$ cat src/rtl/mem_port_arbiter.sv
// ---------------------------------------------------------------------------
// mem_port_arbiter
//
// The multicycle CPU has one word-addressed unified memory. Two ports share
// it: the instruction-fetch port, which only reads, and the data port, which
// reads and writes. This block picks which port is served next, using a
// round-robin choice when both ask at once. It runs the chosen access
// through a three-state sequencer (IDLE -> ACCESS -> RESP).
//
// The memory writes on every clock edge while its write enable is high.
// For that reason mem_write is a single-cycle strobe, placed in the last
// ACCESS cycle. Read data is registered per port and returned together with
// a one-cycle acknowledge in RESP.
//
// Ports:
//   clk, rst        clock (rising edge); reset, asynchronous, active-high
//   i_req, i_adr    instruction fetch request (level) and word address
//   i_ack, i_rdata  one-cycle fetch acknowledge, registered fetch data
//   d_req, d_we     data request (level); 1 = write, 0 = read
//   d_adr, d_wdata  data address and write data
//   d_ack, d_rdata  one-cycle data acknowledge, registered load data
//   mem_adr         memory address (holds its last value between accesses)
//   mem_wdata       memory write data (holds its last value between accesses)
//   mem_read        memory read enable, high during every read ACCESS cycle
//   mem_write       memory write strobe, high in the final write ACCESS cycle
//   mem_rdata       memory read data, combinational from mem_adr
//   busy            sequencer is not IDLE
//   conflict_cnt    saturating count of IDLE cycles with both requests high
// ---------------------------------------------------------------------------
module mem_port_arbiter #(
    parameter int ADDR_W     = 32,
    parameter int DATA_W     = 32,
    parameter int ACCESS_LAT = 1,
    parameter int CNT_W      = 16
) (
    input  logic              clk,
    input  logic              rst,
    input  logic              i_req,
    input  logic [ADDR_W-1:0] i_adr,
    output logic              i_ack,
    output logic [DATA_W-1:0] i_rdata,
    input  logic              d_req,
    input  logic              d_we,
    input  logic [ADDR_W-1:0] d_adr,
    input  logic [DATA_W-1:0] d_wdata,
    output logic              d_ack,
    output logic [DATA_W-1:0] d_rdata,
    output logic [ADDR_W-1:0] mem_adr,
    output logic [DATA_W-1:0] mem_wdata,
    output logic              mem_read,
    output logic              mem_write,
    input  logic [DATA_W-1:0] mem_rdata,
    output logic              busy,
    output logic [CNT_W-1:0]  conflict_cnt
);

    typedef enum logic [1:0] {
        ST_IDLE   = 2'd0,
        ST_ACCESS = 2'd1,
        ST_RESP   = 2'd2
    } state_t;

    // The wait counter steps through 0 .. ACCESS_LAT-1 while in ACCESS.
    localparam int WAIT_W = (ACCESS_LAT > 1) ? $clog2(ACCESS_LAT) : 1;
    localparam logic [WAIT_W-1:0] WAIT_LAST   = WAIT_W'(ACCESS_LAT - 1);
    // This is the cycle before the final one. The write strobe is registered
    // at this point, so it appears exactly in the final ACCESS cycle.
    localparam logic [WAIT_W-1:0] WAIT_PENULT = WAIT_W'((ACCESS_LAT >= 2) ? (ACCESS_LAT - 2) : 0);
    // With a single-cycle access, the final cycle is the first cycle. The
    // write strobe must therefore be set at the moment of the grant.
    localparam logic              LAT_ONE     = (ACCESS_LAT == 1);
    localparam logic [CNT_W-1:0]  CNT_MAX     = '1;

    state_t              r_state;
    logic                r_last_d;      // 1 = data port won the latest grant
    logic                r_win_d;       // port being served: 1 = data port
    logic                r_we;          // served access is a write
    logic [WAIT_W-1:0]   r_wait;
    logic [ADDR_W-1:0]   r_adr;         // latched address, drives mem_adr
    logic [DATA_W-1:0]   r_wdata;       // latched write data, drives mem_wdata
    logic                r_mem_read;
    logic                r_mem_write;
    logic                r_i_ack;
    logic                r_d_ack;
    logic [DATA_W-1:0]   r_i_rdata;
    logic [DATA_W-1:0]   r_d_rdata;
    logic [CNT_W-1:0]    r_conflict;

    // Arbitration decision, only consumed while IDLE.
    logic                w_any_req;
    logic                w_tie;
    logic                w_pick_d;
    logic [ADDR_W-1:0]   w_sel_adr;
    logic [DATA_W-1:0]   w_sel_wdata;
    logic                w_sel_we;
    logic                w_wait_last;

    assign w_any_req   = i_req | d_req;
    assign w_tie       = i_req & d_req;
    // On a tie the port that did not win last time is served. Otherwise the
    // only requester is served.
    assign w_pick_d    = w_tie ? ~r_last_d : d_req;
    assign w_sel_adr   = w_pick_d ? d_adr : i_adr;
    assign w_sel_wdata = w_pick_d ? d_wdata : '0;
    assign w_sel_we    = w_pick_d & d_we;
    assign w_wait_last = (r_wait == WAIT_LAST);

    always_ff @(posedge clk or posedge rst) begin
        if (rst) begin
            r_state     <= ST_IDLE;
            r_last_d    <= 1'b1;    // the instruction port wins the first tie
            r_win_d     <= 1'b0;
            r_we        <= 1'b0;
            r_wait      <= '0;
            r_adr       <= '0;
            r_wdata     <= '0;
            r_mem_read  <= 1'b0;
            r_mem_write <= 1'b0;
            r_i_ack     <= 1'b0;
            r_d_ack     <= 1'b0;
            r_i_rdata   <= '0;
            r_d_rdata   <= '0;
            r_conflict  <= '0;
        end else begin
            // Acknowledges are single-cycle pulses unless set below.
            r_i_ack <= 1'b0;
            r_d_ack <= 1'b0;

            case (r_state)
                ST_IDLE: begin
                    if (w_any_req) begin
                        r_win_d     <= w_pick_d;
                        r_last_d    <= w_pick_d;
                        r_we        <= w_sel_we;
                        r_adr       <= w_sel_adr;
                        r_wdata     <= w_sel_wdata;
                        r_wait      <= '0;
                        r_mem_read  <= ~w_sel_we;
                        r_mem_write <= w_sel_we & LAT_ONE;
                        r_state     <= ST_ACCESS;
                        if (w_tie && (r_conflict != CNT_MAX)) begin
                            r_conflict <= r_conflict + 1'b1;
                        end
                    end
                end

                ST_ACCESS: begin
                    if (w_wait_last) begin
                        // Final ACCESS cycle: the address has been stable
                        // for the whole access, so mem_rdata is valid now.
                        if (!r_we) begin
                            if (r_win_d) begin
                                r_d_rdata <= mem_rdata;
                            end else begin
                                r_i_rdata <= mem_rdata;
                            end
                        end
                        r_mem_read  <= 1'b0;
                        r_mem_write <= 1'b0;
                        r_d_ack     <= r_win_d;
                        r_i_ack     <= ~r_win_d;
                        r_state     <= ST_RESP;
                    end else begin
                        r_wait      <= r_wait + 1'b1;
                        r_mem_write <= r_we & (r_wait == WAIT_PENULT);
                    end
                end

                ST_RESP: begin
                    r_state <= ST_IDLE;
                end

                default: begin
                    r_state     <= ST_IDLE;
                    r_mem_read  <= 1'b0;
                    r_mem_write <= 1'b0;
                end
            endcase
        end
    end

    assign i_ack        = r_i_ack;
    assign i_rdata      = r_i_rdata;
    assign d_ack        = r_d_ack;
    assign d_rdata      = r_d_rdata;
    assign mem_adr      = r_adr;
    assign mem_wdata    = r_wdata;
    assign mem_read     = r_mem_read;
    assign mem_write    = r_mem_write;
    assign busy         = (r_state != ST_IDLE);
    assign conflict_cnt = r_conflict;

endmodule

$ cat config.mk
export PLATFORM = ihp-sg13g2
export DESIGN_NAME = mem_port_arbiter
export DESIGN_NICKNAME = d
export VERILOG_FILES = /design/src/rtl/mem_port_arbiter.sv
export SDC_FILE = /design/constraint.sdc
export NUM_CORES = 1
export LEC_CHECK = 0
export BUFFER_PORTS_ARGS = -buffer_cell sg13g2_buf_1
export CAP_MARGIN = 30
export CORE_ASPECT_RATIO = 0.8
export CORE_MARGIN = 20
export CORE_UTILIZATION = 49
export DETAILED_ROUTE_END_ITERATION = 16
export GPL_TIMING_DRIVEN = 1
export PLACE_DENSITY_LB_ADDON = 0.12
export SLEW_MARGIN = 20
export SYNTH_ARGS = -nofsm -noshare
export SYNTH_HDL_FRONTEND = slang
export SYNTH_SLANG_ARGS = --single-unit
$ cat constraint.sdc
create_clock -name clk -period 3.9 [get_ports clk]
set_clock_uncertainty 0.2 [all_clocks]
set_input_delay 0 -clock clk [delete_from_list [all_inputs] [get_ports clk]]
set_output_delay 0 -clock clk [all_outputs]
set_load 0.02 [all_outputs]
$ cat ihp-sg13g2_excerpts/config.mk
# Excerpt of ihp-sg13g2/config.mk
# The design's config.mk overrides what is set with ?=.
export DONT_USE_CELLS += \
sg13g2_lgcp_1 \
sg13g2_sighold \
sg13g2_slgcp_1 \
sg13g2_dfrbp_2
export IO_PLACER_V ?= Metal2
export IO_PLACER_H ?= Metal3
export MIN_ROUTING_LAYER    ?= Metal2
export MAX_ROUTING_LAYER    ?= Metal5
$ cat ihp-sg13g2_excerpts/tech.lef
# Excerpt of ihp-sg13g2/lef/sg13g2_tech.lef
LAYER Metal1
  TYPE ROUTING ;
  DIRECTION HORIZONTAL ;
  PITCH 0.42 ;
  WIDTH 0.16 ;
END Metal1
LAYER Metal2
  TYPE ROUTING ;
  DIRECTION VERTICAL ;
  PITCH 0.48 ;
  WIDTH 0.20 ;
END Metal2
LAYER Metal3
  TYPE ROUTING ;
  DIRECTION HORIZONTAL ;
  PITCH 0.42 ;
  WIDTH 0.20 ;
END Metal3
LAYER Metal4
  TYPE ROUTING ;
  DIRECTION VERTICAL ;
  PITCH 0.48 ;
  WIDTH 0.20 ;
END Metal4
LAYER Metal5
  TYPE ROUTING ;
  DIRECTION HORIZONTAL ;
  PITCH 0.42 ;
  WIDTH 0.20 ;
END Metal5
# Excerpt of ihp-sg13g2/lef/sg13g2_stdcell.lef
SITE CoreSite
  CLASS CORE ;
  SIZE 0.48 BY 3.78 ;
END CoreSite
$ cat ihp-sg13g2_excerpts/setRC.tcl
# Excerpt of ihp-sg13g2/setRC.tcl
# Resistance in kohm and capacitance in pF, per um of wire. Final timing uses extracted values instead.
set_layer_rc -layer Metal2 -resistance 2.53519E-03 -capacitance 1.69121E-04
set_layer_rc -layer Metal3 -resistance 1.54329E-03 -capacitance 1.82832E-04
set_layer_rc -layer Metal4 -resistance 6.31424E-04 -capacitance 1.66454E-04
set_layer_rc -layer Metal5 -resistance 6.84051E-04 -capacitance 8.57431E-05
set_wire_rc -signal -resistance 2.07259E-03 -capacitance 1.73072E-04
set_wire_rc -clock -resistance 2.48603E-03 -capacitance 1.44812E-04
$ cat ihp-sg13g2_excerpts/cells.lib
/* Parts of the Liberty data used for synthesis and timing (excerpt, values as in the source).
   Cells: for some kinds of gate, the type with the most instances after synthesis of run 1. It also
   covers part of the worst setup path after synthesis of run 1. Delay tables are given for some
   arcs of that path. The other tables are samples, cut to their first index points. Everything else
   is left out. */
/* ihp-sg13g2/lib/sg13g2_stdcell_typ_1p20V_25C.lib */
library (sg13g2_stdcell_typ_1p20V_25C) {
  delay_model : table_lookup;
  capacitive_load_unit (1,pf);
  leakage_power_unit : "1pW";
  time_unit : "1ns";
  voltage_unit : "1V";
  nom_temperature : 25;
  nom_voltage : 1.2;
  operating_conditions (sg13g2_stdcell_typ_1p20V_25C) {
    process : 1;
    temperature : 25;
    voltage : 1.2;
  }
  power_lut_template (POWER_7x7ds1) {
    variable_1 : input_transition_time;
    variable_2 : total_output_net_capacitance;
  }
  lu_table_template (TIMING_DELAY_7x7ds1) {
    variable_1 : input_net_transition;
    variable_2 : total_output_net_capacitance;
  }
  power_lut_template (passive_POWER_7x1ds1) {
    variable_1 : input_transition_time;
  }
  cell (sg13g2_a22oi_1) {
    area : 10.8486;
    cell_leakage_power : 138.865;
    pin (Y) {
      direction : "output";
      function : "!((A1*A2)+(B1*B2))";
      max_capacitance : 0.3;
    }
    pin (A1) {
      direction : "input";
      capacitance : 0.00310361;
      rise_capacitance : 0.00308057;
      fall_capacitance : 0.00312665;
    }
    pin (A2) {
      direction : "input";
      capacitance : 0.00309569;
      rise_capacitance : 0.00314706;
      fall_capacitance : 0.00304433;
    }
    pin (B1) {
      direction : "input";
      capacitance : 0.00303787;
      rise_capacitance : 0.00317505;
      fall_capacitance : 0.0029007;
    }
    pin (B2) {
      direction : "input";
      capacitance : 0.00301539;
      rise_capacitance : 0.00307879;
      fall_capacitance : 0.002952;
    }
  }
  cell (sg13g2_dfrbpq_1) {
    area : 48.9888;
    cell_leakage_power : 510.516;
    pin (Q) {
      direction : "output";
      function : "IQ";
      max_capacitance : 0.3;
      timing () {
        related_pin : "CLK";
        timing_sense : non_unate;
        timing_type : rising_edge;
        cell_rise (TIMING_DELAY_7x7ds1) {
          index_1 ("0.0186, 0.0966, 0.174, 0.3294, 0.6408, 1.263, 2.5074");
          index_2 ("0.001, 0.0234, 0.039, 0.0648, 0.108, 0.18, 0.3");
          values ( \
            "0.156312, 0.221556, 0.264872, 0.336742, 0.456284, 0.655461, 0.98727", \
            "0.193883, 0.259702, 0.303134, 0.374646, 0.494267, 0.693571, 1.02603", \
            "0.219552, 0.28525, 0.328671, 0.400172, 0.519756, 0.718981, 1.05283", \
            "0.258003, 0.323679, 0.367198, 0.438686, 0.558207, 0.75734, 1.0894", \
            "0.313349, 0.378983, 0.422406, 0.494019, 0.613563, 0.812697, 1.14462", \
            "0.389671, 0.455303, 0.498808, 0.570266, 0.689911, 0.889149, 1.22102", \
            "0.492522, 0.55849, 0.601935, 0.673454, 0.793027, 0.992345, 1.32417" \
          );
        }
      }
    }
    pin (CLK) {
      direction : "input";
      capacitance : 0.00276968;
      rise_capacitance : 0.00296935;
      fall_capacitance : 0.00253673;
      internal_power () {
        rise_power (passive_POWER_7x1ds1) {
          index_1 ("0.0186, 0.0966");
          values ( \
            "0.0110468, 0.0106605" \
          );
        }
      }
    }
    pin (D) {
      direction : "input";
      capacitance : 0.00141962;
      rise_capacitance : 0.00140953;
      fall_capacitance : 0.00142972;
    }
    pin (RESET_B) {
      direction : "input";
      capacitance : 0.00508666;
      rise_capacitance : 0.00509659;
      fall_capacitance : 0.00507838;
    }
    ff (IQ,IQN) {
      clear : "RESET_B'";
      clocked_on : "CLK";
      next_state : "D";
    }
  }
  cell (sg13g2_inv_1) {
    area : 5.4432;
    cell_leakage_power : 63.0032;
    pin (Y) {
      direction : "output";
      function : "!(A)";
      max_capacitance : 0.3;
    }
    pin (A) {
      direction : "input";
      capacitance : 0.00286745;
      rise_capacitance : 0.0029192;
      fall_capacitance : 0.00281571;
    }
  }
  cell (sg13g2_mux2_1) {
    area : 18.144;
    cell_leakage_power : 246.339;
    pin (X) {
      direction : "output";
      function : "(!S*A0)+(S*A1)";
      max_capacitance : 0.3;
      internal_power () {
        related_pin : "S";
        rise_power (POWER_7x7ds1) {
          index_1 ("0.0186, 0.0966, 0.174");
          index_2 ("0.001, 0.0234");
          values ( \
            "0.00907677, 0.00945737", \
            "0.00898543, 0.00934673", \
            "0.00895423, 0.00924473" \
          );
        }
      }
    }
    pin (A0) {
      direction : "input";
      capacitance : 0.00278055;
      rise_capacitance : 0.00282301;
      fall_capacitance : 0.00273808;
    }
    pin (A1) {
      direction : "input";
      capacitance : 0.00288461;
      rise_capacitance : 0.0029269;
      fall_capacitance : 0.00284232;
    }
    pin (S) {
      direction : "input";
      capacitance : 0.00505031;
      rise_capacitance : 0.00509659;
      fall_capacitance : 0.00500403;
    }
  }
  cell (sg13g2_nand4_1) {
    area : 10.8864;
    pin (Y) {
      direction : "output";
      function : "!(A*B*C*D)";
      max_capacitance : 0.3;
      timing () {
        related_pin : "B";
        timing_sense : negative_unate;
        timing_type : combinational;
        cell_fall (TIMING_DELAY_7x7ds1) {
          index_1 ("0.0186, 0.0966, 0.174, 0.3294, 0.6408, 1.263, 2.5074");
          index_2 ("0.001, 0.0234, 0.039, 0.0648, 0.108, 0.18, 0.3");
          values ( \
            "0.0712232, 0.249198, 0.371532, 0.573904, 0.912287, 1.4768, 2.41725", \
            "0.0971045, 0.281225, 0.404159, 0.607289, 0.945852, 1.51009, 2.45048", \
            "0.115536, 0.311595, 0.435433, 0.638403, 0.97753, 1.54208, 2.48256", \
            "0.142168, 0.366828, 0.495835, 0.701153, 1.0408, 1.60588, 2.54714", \
            "0.179651, 0.458491, 0.602686, 0.821321, 1.16821, 1.73442, 2.67545", \
            "0.235331, 0.597597, 0.774187, 1.02576, 1.4034, 1.98936, 2.93715", \
            "0.322433, 0.80121, 1.02814, 1.34115, 1.78887, 2.44142, 3.4374" \
          );
        }
      }
    }
    pin (A) {
      direction : "input";
      capacitance : 0.00287103;
      rise_capacitance : 0.00290247;
      fall_capacitance : 0.00283958;
    }
    pin (B) {
      direction : "input";
      capacitance : 0.00301034;
      rise_capacitance : 0.00310698;
      fall_capacitance : 0.00291369;
    }
    pin (C) {
      direction : "input";
      capacitance : 0.00302907;
      rise_capacitance : 0.00313842;
      fall_capacitance : 0.00291972;
    }
    pin (D) {
      direction : "input";
      capacitance : 0.00299934;
      rise_capacitance : 0.00312127;
      fall_capacitance : 0.00287742;
    }
  }
  cell (sg13g2_nor3_2) {
    area : 16.3296;
    pin (Y) {
      direction : "output";
      function : "!(A+B+C)";
      max_capacitance : 0.6;
      timing () {
        related_pin : "A";
        timing_sense : negative_unate;
        timing_type : combinational;
        cell_rise (TIMING_DELAY_7x7ds1) {
          index_1 ("0.0186, 0.0966, 0.174, 0.3294, 0.6408, 1.263, 2.5074");
          index_2 ("0.001, 0.0468, 0.078, 0.1296, 0.216, 0.36, 0.6");
          values ( \
            "0.0698204, 0.274513, 0.411829, 0.638429, 1.01783, 1.65016, 2.70379", \
            "0.0948904, 0.301871, 0.439684, 0.66699, 1.04692, 1.67923, 2.73304", \
            "0.109775, 0.323608, 0.461461, 0.688967, 1.06903, 1.70201, 2.75691", \
            "0.128533, 0.362803, 0.502901, 0.731004, 1.11134, 1.74478, 2.79978", \
            "0.149125, 0.428172, 0.57874, 0.814054, 1.19694, 1.83053, 2.88534", \
            "0.168562, 0.527175, 0.698296, 0.957682, 1.35908, 2.00138, 3.05584", \
            "0.199321, 0.666973, 0.881741, 1.18385, 1.63132, 2.31513, 3.39595" \
          );
        }
      }
    }
    pin (A) {
      direction : "input";
      capacitance : 0.00575969;
      rise_capacitance : 0.00569391;
      fall_capacitance : 0.00582547;
    }
    pin (B) {
      direction : "input";
      capacitance : 0.0057518;
      rise_capacitance : 0.00575015;
      fall_capacitance : 0.00575344;
    }
    pin (C) {
      direction : "input";
      capacitance : 0.00557185;
      rise_capacitance : 0.00574315;
      fall_capacitance : 0.00540054;
    }
  }
  cell (sg13g2_o21ai_1) {
    area : 9.072;
    cell_leakage_power : 126.64;
    pin (Y) {
      direction : "output";
      function : "!((A1+A2)*B1)";
      max_capacitance : 0.3;
    }
    pin (A1) {
      direction : "input";
      capacitance : 0.00337155;
      rise_capacitance : 0.00346418;
      fall_capacitance : 0.00327892;
    }
    pin (A2) {
      direction : "input";
      capacitance : 0.0033406;
      rise_capacitance : 0.00352754;
      fall_capacitance : 0.00315366;
    }
    pin (B1) {
      direction : "input";
      capacitance : 0.00320963;
      rise_capacitance : 0.00329962;
      fall_capacitance : 0.00311964;
    }
  }
}
# Use of the excerpt's cells after synthesis of run 1
# synth_cell_usage
lib_cell	n	area_um2
dfrbpq_1	153	7495.3
inv_1	75	408.2
mux2_1	70	1270.1
a22oi_1	65	705.2
o21ai_1	37	335.7
nand4_1	9	98.0
nor3_2	2	32.7
types not in the excerpt (21)	84	947.1
all cells	495	11292.2

# Cell delays on the worst setup path before layout of run 1
# OpenSTA, ideal clock, no wires.
# synth_launch
path_type	reg2reg
launch_clk_at_ns	0.0000
# synth_arcs
lib_cell	pins	edges	input_slew_ns	output_load_pF	cell_delay_ns	out_arrival_ns
dfrbpq_1	CLK->Q	rise->rise	0.0000	0.0318	0.2356	0.2356
nand4_1	B->Y	rise->fall	0.1366	0.0081	0.1672	0.4028
nor3_2	A->Y	fall->rise	0.1396	0.0144	0.1649	0.5678
buf_8	A->X	rise->rise	0.1317	0.0309	0.1168	0.6846
nand4_1	D->Y	rise->fall	0.0338	0.0050	0.1199	0.8045
mux2_1	S->X	fall->rise	0.1104	0.0014	0.1538	0.9583
# synth_path_end
arrival_ns	0.9583
t_required_ns	3.5804
path_slack_ns	2.6221

==> reports/qor.json, run 1 <==
{
  "outcome": {"value": "finished with violations"},
  "failed_checks": {"value": "fanout limit"},
  "grtUsageTotal": {"value": 12.5, "unit": "%"},
  "setup_viol_count_final": {"value": 0},
  "drc": {"value": 0},
  "setup_ws": {"value": 1.22, "unit": "ns"},
  "setup_repair_after_global_routing_missed_its_margin": {"value": "false"},
  "critical_path.endpoint_type": {"value": "register"},
  "chip_height": {"value": 176, "unit": "um"},
  "routedWlPerCell": {"value": 35.4, "unit": "um"},
  "reg_clk_slew_reported_paths": {"value": 0.02, "unit": "ns"},
  "io_pins": {"value": 282},
  "yosys.area_share.xor_xnor": {"value": 0.771, "unit": "%"},
  "syn-instance-count": {"value": 495},
  "worstRegToRegCells": {"value": 9},
  "cts_max_path_buffers": {"value": 3},
  "p_leak": {"value": 464, "unit": "nW"},
  "grt_pass1_wl": {"value": 51.5, "unit": "mm"},
  "critPathCapture": {"value": "mem_adr[3]"},
  "crit_path_max_incr_delay": {"value": 0.43, "unit": "ns"},
  "yosys_register_bits": {"value": 153},
  "standard_cell_rows": {"value": 35},
  "metal4WireLength": {"value": 2.74, "unit": "mm"},
  "cts_resized": {"value": 0},
  "hpwlAfterDp": {"value": 21.7, "unit": "mm"},
  "antenna_found_initial": {"value": 0},
  "yosysSeqAreaShare": {"value": 66.4, "unit": "%"},
  "max_slew.worst_pin.slew": {"value": 0.396, "unit": "ns"},
  "yosys_warnings": {"value": 1},
  "fin_crit": {"value": 2.68, "unit": "ns"},
  "post_cts_hold_buffer_count": {"value": 173},
  "worstSetupStartpointType": {"value": "register"},
  "grt_pass1_vias": {"value": 6404},
  "synth_nets": {"value": 628},
  "antenna_left": {"value": 0},
  "synth.mux.area_fraction": {"value": 11.2, "unit": "%"},
  "min_period_over_period": {"value": 68.8, "unit": "%"},
  "dieWidth": {"value": 210, "unit": "um"},
  "yosys.area_share.simple": {"value": 4.34, "unit": "%"},
  "place_inst": {"value": 806},
  "layout.core_utilization": {"value": 82.0, "unit": "%"},
  "worst_skew_pair.late_latency": {"value": 0.36, "unit": "ns"},
  "tritoncts_num_sinks": {"value": 153},
  "max-cap-violations": {"value": 0},
  "hold_violations": {"value": 0},
  "regToRegSetupSlack": {"value": 1.22, "unit": "ns"},
  "gpl.final_weighted_congestion": {"value": 0.646},
  "drv_fanout": {"value": 1},
  "synth_compound_gate_area_share": {"value": 9.92, "unit": "%"},
  "dp_slack": {"value": 1.90, "unit": "ns"},
  "globalRouteOverflowTotal": {"value": 0},
  "cell_chain_of_the_critical_path": {"value": "nor2_2 -> and3_1 -> buf_1 -> buf_1 -> buf_1 -> a22oi_1 -> dlygate4sd3_1 -> o21ai_1 -> dlygate4sd3_1"},
  "power.density_cell_area": {"value": 405, "unit": "nW/um^2"},
  "tritoncts": {"value": "done"},
  "top_signal_layer_used": {"value": "Metal5"},
  "seq_area": {"value": 7500, "unit": "um^2"},
  "r2r_start": {"value": "r_state[0]"},
  "cts_setup_buffers": {"value": 0},
  "total_area_of_multi_input_combinational_cells": {"value": 2970, "unit": "um^2"},
  "antenna_cells": {"value": 0},
  "accumulated_negative_setup_slack": {"value": 0, "unit": "ns"},
  "metal3_wirelength": {"value": 15.5, "unit": "mm"},
  "critical_path_class": {"value": "reg2reg"},
  "numPortBuffers": {"value": 281},
  "slew_violations": {"value": 0},
  "fp.coreArea": {"value": 22400, "unit": "um^2"},
  "synthDominantCellAreaShare": {"value": 66.4, "unit": "%"},
  "main_combinational_cell_family_by_area_after_synthesis": {"value": "multiplexers"},
  "holdCritStartpoint": {"value": "mem_rdata[5]"},
  "clock_root_buffer": {"value": "sg13g2_buf_8"},
  "worstPathMaxFanout": {"value": 8},
  "cp-startpoint": {"value": "r_state[0]"},
  "areaGrowthSynthToFinish": {"value": 62.8, "unit": "%"},
  "iteration_0_drc_count_of_the_detailed_router": {"value": 555},
  "timing.critical_path.mode_cell": {"value": "sg13g2_buf_1"},
  "instances_no_fill": {"value": 1075},
  "layout.nets": {"value": 1203},
  "arrival": {"value": 2.72, "unit": "ns"},
  "wl": {"value": 38.0, "unit": "mm"},
  "initial_core_util": {"value": 50.4, "unit": "%"},
  "synth.area.top_cells": {"value": "sg13g2_dfrbpq_1, sg13g2_mux2_1, sg13g2_a22oi_1"},
  "crit_path_top_delay_cell": {"value": "sg13g2_dlygate4sd3_1"},
  "postSynthAreaPerCell": {"value": 22.8, "unit": "um^2"},
  "length_of_the_first_detailed_routing_pass_in_iterations": {"value": 6},
  "post_route_cells_drive_above_1_share": {"value": 5.12, "unit": "%"},
  "max_slew_margin": {"value": 84.2, "unit": "%"},
  "route.layer.metal2.wl": {"value": 19.7, "unit": "mm"},
  "totalPowerFinal": {"value": 7.44, "unit": "mW"},
  "numCtsBuffers": {"value": 49},
  "htree_levels": {"value": 5},
  "die_area": {"value": 36900, "unit": "um^2"},
  "kind_of_path_behind_the_tightest_hold_check": {"value": "in2reg"},
  "clock.fmax": {"value": 0.373, "unit": "GHz"},
  "worst-endpoint-required": {"value": 3.94, "unit": "ns"},
  "routed_via_density": {"value": 6.05},
  "regToRegEndpoint": {"value": "mem_adr[3]"},
  "post_synth_instance_area": {"value": 11300, "unit": "um^2"},
  "synth_top_area_cell": {"value": "sg13g2_dfrbpq_1"},
  "worst_supply_voltage_drop_on_vdd": {"value": 0.00657, "unit": "V"},
  "grt_start_max_net_pins": {"value": 17},
  "detailroute.via_count": {"value": 6501},
  "netlist-cell-type-count": {"value": 28},
  "total_number_of_tap_cells": {"value": 0},
  "fillers": {"value": 694}
}
-- state kept, by name, indices dropped and copies added, names as in the netlist, 2 cells and up --
name          count
d_rdata          32
mem_adr          32
r_state           2
conflict_cnt     16
i_rdata          32
mem_wdata        32
-- routing by layer --
| metal | GRT usage [%] | vias to the layer above |
|---|---|---|
| Metal1 | - | 3001 |
| Metal2 | 32.4 | 3116 |
| Metal3 | 18.3 | 374 |
| Metal4 | 1.15 | 10 |
| Metal5 | 0 | - |
-- cell families after synthesis --
kind of cell	Yosys count
multiplexers	70
buffers and inverters	107
flip-flops	153
AO/OA/AOI/OAI	110
AND/OR/NAND/NOR	49
XOR/XNOR	6
-- critical path, delay by kind of cell (launching register included) --
kind	cells	cell delay, ns
AO/OA/AOI/OAI	2	0.17
AND/OR/NAND/NOR	2	0.43
buffers and inverters	5	1.57
flip-flops	1	0.19
-- where the power goes --
| group | internal, mW | switching, mW | total, mW |
|---|---|---|---|
| clock network | 1.22 | 0.542 | 1.76 |
| logic | 0.995 | 1.25 | 2.25 |
| registers | 3.12 | 0.308 | 3.43 |
| total | 5.33 | 2.10 | 7.44 |
-- through the flow --
stage / hold WS [ns] / cell area, um^2
finish: 0.0191 / 18400
global route: 0.00511 / 18400
CTS: -0.356 / 17700
detailed placement: -0.0255 / 13400
global placement: -0.0291 / 13400
floorplan: -0.0892 / 11300
-- synthesized netlist by cell type (all sizes together) --
cell type	number
a21o	2
a21oi	6
a22oi	65
and2	5
and3	6
and4	1
buf	30
dfrbpq	153
inv	77
mux2	70
nand2	9
nand2b	3
nand3	6
nand4	9
nor2	4
nor2b	1
nor3	2
nor4	1
o21ai	37
or2	1
or3	1
xnor2	6
-- cell usage in the layout, fill, tap and decap left out, types with 2 or more instances in the layout --
cell and n:
sg13g2_a21o_1 2, sg13g2_a21oi_1 6, sg13g2_a22oi_1 65, sg13g2_and2_1 5
sg13g2_and3_1 6, sg13g2_buf_1 341, sg13g2_buf_16 16, sg13g2_buf_8 33
sg13g2_dfrbpq_1 153, sg13g2_dlygate4sd3_1 213, sg13g2_inv_1 82, sg13g2_mux2_1 70
sg13g2_nand2_1 9, sg13g2_nand2b_1 3, sg13g2_nand3_1 6, sg13g2_nand4_1 9
sg13g2_nor2_1 3, sg13g2_nor3_2 2, sg13g2_o21ai_1 37, sg13g2_xnor2_1 6
-- area by class of cell --
class / instances / share of cell area, %
Clock inverter: 7 / 0.207
Clock buffer: 49 / 8.18
Inverter: 77 / 2.32
Multi-Input combinational cell: 235 / 16.2
Sequential cell: 153 / 40.8
Timing Repair Buffer: 554 / 32.4
-- how the worst min path moves through the flow --
stage / endpoint / slack [ns] / depth (start not counted)
after detailed placement: mem_wdata[22] / -0.03 / 3
after floorplan: mem_wdata[0] / -0.09 / 2
after global routing: i_rdata[15] / 0.005 / 3
after CTS: i_rdata[31] / -0.36 / 2
after global placement: mem_wdata[16] / -0.03 / 3
final: d_rdata[5] / 0.02 / 3
Power figures use the tool's default switching activity.
==> inputs of run 2 (changes only) <==
==> constraint.sdc (replaced) <==
create_clock -name clk -period 2.5 [get_ports clk]
set_clock_uncertainty 0.2 [all_clocks]
set_input_delay 0 -clock clk [delete_from_list [all_inputs] [get_ports clk]]
set_output_delay 0 -clock clk [all_outputs]
set_load 0.02 [all_outputs]
==> reports/qor.json, run 2 (same netlist as run 1, synthesis figures left out) <==
{
  "metal4WireLength": {"value": 2.45, "unit": "mm", "change": "-11%"},
  "power.density_cell_area": {"value": 628, "unit": "nW/um^2", "change": "+55%"},
  "numPortBuffers": {"value": 281, "change": "unchanged"},
  "routedWlPerCell": {"value": 34.1, "unit": "um", "change": "-3.6%"},
  "critical_path.endpoint_type": {"value": "register"},
  "initial_core_util": {"value": 50.4, "unit": "%", "change": "unchanged"},
  "iteration_0_drc_count_of_the_detailed_router": {"value": 496, "change": "-11%"},
  "drc": {"value": 0, "change": "unchanged"},
  "kind_of_path_behind_the_tightest_hold_check": {"value": "in2reg"},
  "antenna_found_initial": {"value": 0, "change": "unchanged"},
  "regToRegSetupSlack": {"value": -0.02, "unit": "ns", "change": "-1.24 ns"},
  "failed_checks": {"value": "fanout limit, setup timing"},
  "tritoncts": {"value": "done"},
  "p_leak": {"value": 473, "unit": "nW", "change": "+1.9%"},
  "max_slew_margin": {"value": 84.2, "unit": "%", "change": "about the same"},
  "grt_pass1_vias": {"value": 6356, "change": "-0.75%"},
  "worst_supply_voltage_drop_on_vdd": {"value": 0.00912, "unit": "V", "change": "+39%"},
  "tritoncts_num_sinks": {"value": 153, "change": "unchanged"},
  "totalPowerFinal": {"value": 11.5, "unit": "mW", "change": "+55%"},
  "htree_levels": {"value": 5, "change": "unchanged"},
  "worst_skew_pair.late_latency": {"value": 0.37, "unit": "ns", "change": "about the same"},
  "cell_chain_of_the_critical_path": {"value": "nor2_2 -> and3_1 -> buf_1 -> buf_1 -> a22oi_1 -> dlygate4sd3_1 -> o21ai_1 -> dlygate4sd3_1"},
  "accumulated_negative_setup_slack": {"value": -0.0546, "unit": "ns", "change": "-0.0546 ns"},
  "fin_crit": {"value": 2.52, "unit": "ns", "change": "-0.161 ns"},
  "min_period_over_period": {"value": 101, "unit": "%", "change": "+32 points"},
  "power.combinational.fraction": {"value": 29.8, "unit": "%", "change": "-0.4 points"},
  "length_of_the_first_detailed_routing_pass_in_iterations": {"value": 5, "change": "-1"},
  "fin_area": {"value": 18300, "unit": "um^2", "change": "-0.26%"},
  "metal3_wirelength": {"value": 14.9, "unit": "mm", "change": "-3.9%"},
  "layout.core_utilization": {"value": 81.8, "unit": "%", "change": "-0.21 points"},
  "critical_path_class": {"value": "reg2reg"},
  "crit_path_top_delay_cell": {"value": "sg13g2_dlygate4sd3_1"},
  "fp.coreArea": {"value": 22400, "unit": "um^2", "change": "unchanged"},
  "net-switching-power": {"value": 3.22, "unit": "mW", "change": "+53%"},
  "dp_slack": {"value": 0.717, "unit": "ns", "change": "-1.18 ns"},
  "hold_violations": {"value": 0, "change": "unchanged"},
  "clock_root_buffer": {"value": "sg13g2_buf_8"},
  "detailroute.via_count": {"value": 6417, "change": "-1.3%"},
  "total_area_of_multi_input_combinational_cells": {"value": 2970, "unit": "um^2", "change": "unchanged"},
  "numCtsBuffers": {"value": 49, "change": "unchanged"},
  "die_area": {"value": 36900, "unit": "um^2", "change": "unchanged"},
  "power.switching_fraction": {"value": 27.9, "unit": "%", "change": "-0.37 points"},
  "worstSetupStartpointType": {"value": "register"},
  "gpl.final_weighted_congestion": {"value": 0.634, "change": "-1.9%"},
  "placed_area": {"value": 13400, "unit": "um^2", "change": "-0.11%"},
  "cts_setup_buffers": {"value": 0, "change": "unchanged"},
  "wl": {"value": 36.5, "unit": "mm", "change": "-4.1%"},
  "globalRouteOverflowTotal": {"value": 0, "change": "unchanged"},
  "fillers": {"value": 653, "change": "-5.9%"},
  "routed_via_density": {"value": 6.00, "change": "-0.83%"},
  "dieWidth": {"value": 210, "unit": "um", "change": "unchanged"},
  "route.layer.metal2.wl": {"value": 19.1, "unit": "mm", "change": "-3.4%"},
  "slew_violations": {"value": 0, "change": "unchanged"},
  "drv_fanout": {"value": 1, "change": "unchanged"},
  "p_int": {"value": 8.30, "unit": "mW", "change": "+56%"},
  "setup_ws": {"value": -0.0213, "unit": "ns", "change": "-1.24 ns"},
  "crit_path_max_incr_delay": {"value": 0.43, "unit": "ns", "change": "about the same"},
  "outcome": {"value": "finished with violations"},
  "hpwlAfterDp": {"value": 21.3, "unit": "mm", "change": "-1.7%"},
  "layout.nets": {"value": 1198, "change": "-0.42%"},
  "clock.fmax": {"value": 0.397, "unit": "GHz", "change": "+6.4%"},
  "grt_start_max_net_pins": {"value": 17, "change": "unchanged"},
  "worst-endpoint-required": {"value": 2.54, "unit": "ns", "change": "-1.40 ns"},
  "layout.cells.most_common": {"value": "sg13g2_buf_1"},
  "chip_height": {"value": 176, "unit": "um", "change": "unchanged"},
  "cts_max_path_buffers": {"value": 3, "change": "unchanged"},
  "arrival": {"value": 2.57, "unit": "ns", "change": "-0.15 ns"},
  "standard_cell_rows": {"value": 35, "change": "unchanged"},
  "seq_area": {"value": 7500, "unit": "um^2", "change": "unchanged"},
  "areaGrowthSynthToFinish": {"value": 62.4, "unit": "%"},
  "worstPathMaxFanout": {"value": 8, "change": "unchanged"},
  "antenna_cells": {"value": 0, "change": "unchanged"},
  "grtUsageTotal": {"value": 11.9, "unit": "%", "change": "-0.62 points"},
  "io_pins": {"value": 282, "change": "unchanged"},
  "post_route_cells_drive_above_1_share": {"value": 5.51, "unit": "%", "change": "+0.40 points"},
  "setup_viol_count_final": {"value": 3, "change": "+3"},
  "antenna_left": {"value": 0, "change": "unchanged"},
  "total_number_of_tap_cells": {"value": 0, "change": "unchanged"},
  "mostFrequentLayoutCells": {"value": "sg13g2_buf_1, sg13g2_dlygate4sd3_1, sg13g2_dfrbpq_1, sg13g2_inv_1, sg13g2_mux2_1"},
  "power.clock.fraction": {"value": 23.9, "unit": "%", "change": "+0.2 points"},
  "max-cap-violations": {"value": 0, "change": "unchanged"},
  "grt_pass1_wl": {"value": 49.4, "unit": "mm", "change": "-4.0%"},
  "reg_clk_slew_reported_paths": {"value": 0.03, "unit": "ns", "change": "about the same"},
  "max_slew.worst_pin.slew": {"value": 0.396, "unit": "ns", "change": "-0.000189 ns"},
  "power.share.sequential": {"value": 46.3, "unit": "%", "change": "+0.2 points"}
}
[run 2: cell count changes in the layout (fill, tap and decap cells not counted)]
| cell | delta |
|---|---|
| sg13g2_buf_1 | -6 |
| sg13g2_inv_2 | +1 |
| sg13g2_inv_1 | -1 |
| sg13g2_buf_2 | +3 |
| sg13g2_dlygate4sd3_1 | -2 |
[run 2: stage by stage]
stage / hold slack (ns) / cells
after floorplan: -0.0892 / 495
after global placement: -0.0292 / 803
after detailed placement: -0.0228 / 803
after CTS: -0.359 / 1034
after global routing: 0.00838 / 1070
final: 0.0107 / 1070
[run 2: worst paths after layout]
check                                        end        startpoint  depth (start not counted)
worst max-delay path                  mem_adr[5]        r_state[0]                          8
worst min register to register  conflict_cnt[10]  conflict_cnt[10]                          1
min in group asynchronous             i_rdata[9]               rst                          3
max in group asynchronous             mem_adr[9]               rst                          6
worst min-delay path               mem_wdata[31]       d_wdata[31]                          4
worst max register to register        mem_adr[5]        r_state[0]                          8
[run 2: area by class of cell]
class,count,area share [%]
flip-flops and latches,153,40.9
repair buffers,549,32.2
multi-input cells,235,16.2
clock buffers,49,8.20
inverters,77,2.33
clock inverters,7,0.208
[run 2: what timing repair did]
action / in CTS / in global routing
hold buffers: 175 / 36
endpoints found under the hold margin: 173 / 57
gates resized for setup: 0 / 0
[run 2: power by group through the flow]
| stage | Combinational [mW] | Sequential [mW] | Clock [mW] |
|---|---|---|---|
| 6_report | 3.44 | 5.33 | 2.75 |
| 5_1_grt | 3.66 | 5.40 | 2.87 |
| 4_1_cts | 3.16 | 5.27 | 2.74 |
| 3_5_place_dp | 2.73 | 5.27 | 0 |
| 3_3_place_gp | 2.65 | 5.26 | 0 |
| 2_1_floorplan | 1.20 | 5.80 | 0 |
[run 2: routing by layer]
layer / track usage [%] / share of wire [%] / vias to the layer above
Metal2: 31.0 / 52 / 3093
Metal4: 0.548 / 6.7 / 4
Metal5: 0 / 0.12 / -
Metal3: 17.7 / 41 / 339
Metal1: - / - / 2981
[run 2: critical path: cells and delay by family, from the launching register on]
| family | cells | cell delay (ns) |
|---|---|---|
| AO/OA/AOI/OAI | 2 | 0.21 |
| buffers and inverters | 4 | 1.33 |
| flip-flops | 1 | 0.19 |
| AND/OR/NAND/NOR | 2 | 0.46 |
==> inputs of run 3 (changes only) <==
==> constraint.sdc (replaced) <==
create_clock -name clk -period 2.6 [get_ports clk]
set_clock_uncertainty 0.2 [all_clocks]
set_input_delay 0 -clock clk [delete_from_list [all_inputs] [get_ports clk]]
set_output_delay 0 -clock clk [all_outputs]
set_load 0.02 [all_outputs]
==> reports/qor.json, run 3 (same netlist as run 1, synthesis figures left out) <==
{
  "routed_via_density": {"value": 5.98, "change": "-0.31%"},
  "slew_violations": {"value": 0, "change": "unchanged"},
  "arrival": {"value": 2.47, "unit": "ns", "change": "-0.10 ns"},
  "cts_setup_buffers": {"value": 0, "change": "unchanged"},
  "p_int": {"value": 7.99, "unit": "mW", "change": "-3.8%"},
  "power.clock.fraction": {"value": 23.9, "unit": "%", "change": "about the same"},
  "worstRegToRegCells": {"value": 8, "change": "unchanged"},
  "max_slew_margin": {"value": 83.0, "unit": "%", "change": "-1.2 points"},
  "total_number_of_tap_cells": {"value": 0, "change": "unchanged"},
  "dp_slack": {"value": 0.862, "unit": "ns", "change": "+0.146 ns"},
  "mostFrequentLayoutCells": {"value": "sg13g2_buf_1, sg13g2_dlygate4sd3_1, sg13g2_dfrbpq_1, sg13g2_inv_1, sg13g2_mux2_1"},
  "tritoncts_num_sinks": {"value": 153, "change": "unchanged"},
  "power.share.sequential": {"value": 46.2, "unit": "%", "change": "about the same"},
  "metal4WireLength": {"value": 2.48, "unit": "mm", "change": "+1.1%"},
  "accumulated_negative_setup_slack": {"value": 0, "unit": "ns", "change": "+0.0546 ns"},
  "setup_ws": {"value": 0.165, "unit": "ns", "change": "+0.187 ns"},
  "metal3_wirelength": {"value": 14.9, "unit": "mm", "change": "about the same"},
  "critical_path_class": {"value": "reg2reg"},
  "max_slew.worst_pin.slew": {"value": 0.426, "unit": "ns", "change": "+0.0300 ns"},
  "globalRouteOverflowTotal": {"value": 0, "change": "unchanged"},
  "chip_height": {"value": 176, "unit": "um", "change": "unchanged"},
  "antenna_found_initial": {"value": 0, "change": "unchanged"},
  "grt_util_metal3": {"value": 17.7, "unit": "%", "change": "+0.028 points"},
  "worstPathMaxFanout": {"value": 8, "change": "unchanged"},
  "clock_root_buffer": {"value": "sg13g2_buf_8"},
  "numCtsBuffers": {"value": 49, "change": "unchanged"},
  "fp.coreArea": {"value": 22400, "unit": "um^2", "change": "unchanged"},
  "p_leak": {"value": 463, "unit": "nW", "change": "-2.0%"},
  "worst-endpoint-required": {"value": 2.64, "unit": "ns", "change": "+0.10 ns"},
  "wl": {"value": 37.5, "unit": "mm", "change": "+2.7%"},
  "critPathCapture": {"value": "mem_adr[5]"},
  "min_period_over_period": {"value": 93.6, "unit": "%", "change": "-7.2 points"},
  "worstSetupStartpointType": {"value": "register"},
  "drc": {"value": 0, "change": "unchanged"},
  "worst_skew_pair.late_latency": {"value": 0.36, "unit": "ns", "change": "about the same"},
  "fillers": {"value": 690, "change": "+5.7%"},
  "grtUsageTotal": {"value": 12.4, "unit": "%", "change": "+0.50 points"},
  "outcome": {"value": "finished with violations"},
  "htree_levels": {"value": 5, "change": "unchanged"},
  "worst_supply_voltage_drop_on_vdd": {"value": 0.00780, "unit": "V", "change": "-14%"},
  "hold_violations": {"value": 0, "change": "unchanged"},
  "hpwlAfterDp": {"value": 21.5, "unit": "mm", "change": "+0.65%"},
  "layout.cells.most_common": {"value": "sg13g2_buf_1"},
  "grt_pass1_vias": {"value": 6325, "change": "-0.49%"},
  "initial_core_util": {"value": 50.4, "unit": "%", "change": "unchanged"},
  "cp-startpoint": {"value": "r_state[0]"},
  "die_area": {"value": 36900, "unit": "um^2", "change": "unchanged"},
  "numPortBuffers": {"value": 281, "change": "unchanged"},
  "antenna_left": {"value": 0, "change": "unchanged"},
  "kind_of_path_behind_the_tightest_hold_check": {"value": "in2reg"},
  "antenna_cells": {"value": 0, "change": "unchanged"},
  "max-cap-violations": {"value": 0, "change": "unchanged"},
  "globalRoute.busiestLayer": {"value": "Metal2"},
  "cts_max_path_buffers": {"value": 3, "change": "unchanged"},
  "standard_cell_rows": {"value": 35, "change": "unchanged"},
  "r2r_start": {"value": "r_state[0]"},
  "setup_repair_after_global_routing_missed_its_margin": {"value": "false"},
  "total_area_of_multi_input_combinational_cells": {"value": 2970, "unit": "um^2", "change": "unchanged"},
  "reg_clk_slew_reported_paths": {"value": 0.03, "unit": "ns", "change": "about the same"},
  "power.combinational.fraction": {"value": 29.9, "unit": "%", "change": "about the same"},
  "tritoncts": {"value": "done"},
  "detailroute.via_count": {"value": 6409, "change": "-0.12%"},
  "grt_util_metal4": {"value": 0.390, "unit": "%", "change": "-0.16 points"},
  "metal2_usage": {"value": 33.5, "unit": "%", "change": "+2.4 points"},
  "regToRegEndpoint": {"value": "mem_adr[5]"},
  "io_pins": {"value": 282, "change": "unchanged"},
  "fin_crit": {"value": 2.43, "unit": "ns", "change": "-0.0867 ns"},
  "iteration_0_drc_count_of_the_detailed_router": {"value": 518, "change": "+4.4%"},
  "grt_start_max_net_pins": {"value": 17, "change": "unchanged"},
  "drv_fanout": {"value": 1, "change": "unchanged"},
  "areaGrowthSynthToFinish": {"value": 62.3, "unit": "%", "change": "about the same"},
  "power.switching_fraction": {"value": 28.2, "unit": "%", "change": "+0.25 points"},
  "dieWidth": {"value": 210, "unit": "um", "change": "unchanged"},
  "clock.fmax": {"value": 0.411, "unit": "GHz", "change": "+3.6%"},
  "length_of_the_first_detailed_routing_pass_in_iterations": {"value": 5, "change": "unchanged"},
  "route.layer.metal2.wl": {"value": 20.0, "unit": "mm", "change": "+5.2%"},
  "net-switching-power": {"value": 3.13, "unit": "mW", "change": "-2.6%"},
  "failed_checks": {"value": "fanout limit"},
  "critical_path.endpoint_type": {"value": "register"},
  "setup_viol_count_final": {"value": 0, "change": "-3"},
  "power.density_cell_area": {"value": 606, "unit": "nW/um^2", "change": "-3.4%"},
  "routedWlPerCell": {"value": 34.9, "unit": "um", "change": "+2.5%"},
  "seq_area": {"value": 7500, "unit": "um^2", "change": "unchanged"},
  "grt_pass1_wl": {"value": 51.2, "unit": "mm", "change": "+3.7%"},
  "post_route_cells_drive_above_1_share": {"value": 5.50, "unit": "%", "change": "-0.010 points"},
  "layout.nets": {"value": 1200, "change": "+0.17%"},
  "gpl.final_weighted_congestion": {"value": 0.633, "change": "-0.11%"},
  "regToRegSetupSlack": {"value": 0.17, "unit": "ns", "change": "+0.19 ns"}
}
==> run 3: cell count changes in the layout (fill, tap and decap cells not counted), sizes merged <==
cell,before,now
dlygate4sd3,211,209
buf,387,391
==> run 3: worst min-delay path by stage <==
stage | start | end | slack, ns | cells past startpoint
3_5_place_dp | d_wdata[18] | mem_wdata[18] | -0.02 | 3
3_3_place_gp | d_wdata[0] | mem_wdata[0] | -0.03 | 3
6_report | d_wdata[22] | mem_wdata[22] | 0.008 | 4
5_1_grt | mem_rdata[15] | d_rdata[15] | 0.01 | 3
4_1_cts | d_adr[8] | mem_adr[8] | -0.35 | 3
2_1_floorplan | d_wdata[0] | mem_wdata[0] | -0.09 | 2
==> run 3: layer usage <==
layer   part of all wire [%]  vias to the layer above
Metal3                    40                      312
Metal1                     -                     2991
Metal4                   6.6                        2
Metal5                0.0027                        -
Metal2                    53                     3104
==> run 3: power by group through the flow <==
| stage | combinational, mW | sequential, mW | clock (mW) |
|---|---|---|---|
| floorplan | 1.16 | 5.58 | 0 |
| global placement | 2.56 | 5.06 | 0 |
| detailed placement | 2.62 | 5.07 | 0 |
| CTS | 3.02 | 5.07 | 2.63 |
| global route | 3.56 | 5.20 | 2.77 |
| finish | 3.33 | 5.14 | 2.65 |
==> run 3: layout make-up <==
cell class / count / share of cell area, %
multi-input cells: 235 / 16.2
clock inverters: 7 / 0.208
repair buffers: 551 / 32.2
flip-flops and latches: 153 / 40.9
clock buffers: 49 / 8.20
inverters: 77 / 2.34
==> run 3: repair_timing <==
item | in CTS | in global routing
hold buffers | 174 | 35
endpoints found under the hold margin | 181 | 45
gates resized for setup | 0 | 0
==> run 3: worst max-delay path: stages, from the launching register on <==
cell and delay (ns):
sg13g2_dfrbpq_1 0.19, sg13g2_nor2_2 0.16, sg13g2_and3_1 0.30, sg13g2_buf_1 0.23, sg13g2_buf_1 0.23, sg13g2_a22oi_1 0.14
sg13g2_dlygate4sd3_1 0.42, sg13g2_o21ai_1 0.05, sg13g2_dlygate4sd3_1 0.41
==> run 3: per-stage QoR <==
stage	area (um^2)	instances	utilization, %	power (mW)	hold slack, ns
global placement	13400	807	59.7	7.63	-0.0275
floorplan	11300	495	-	6.73	-0.0892
finish	18300	1072	81.8	11.1	0.00833
CTS	17800	1037	79.2	10.7	-0.353
detailed placement	13400	807	59.7	7.69	-0.0217
global route	18300	1072	81.8	11.5	0.0131
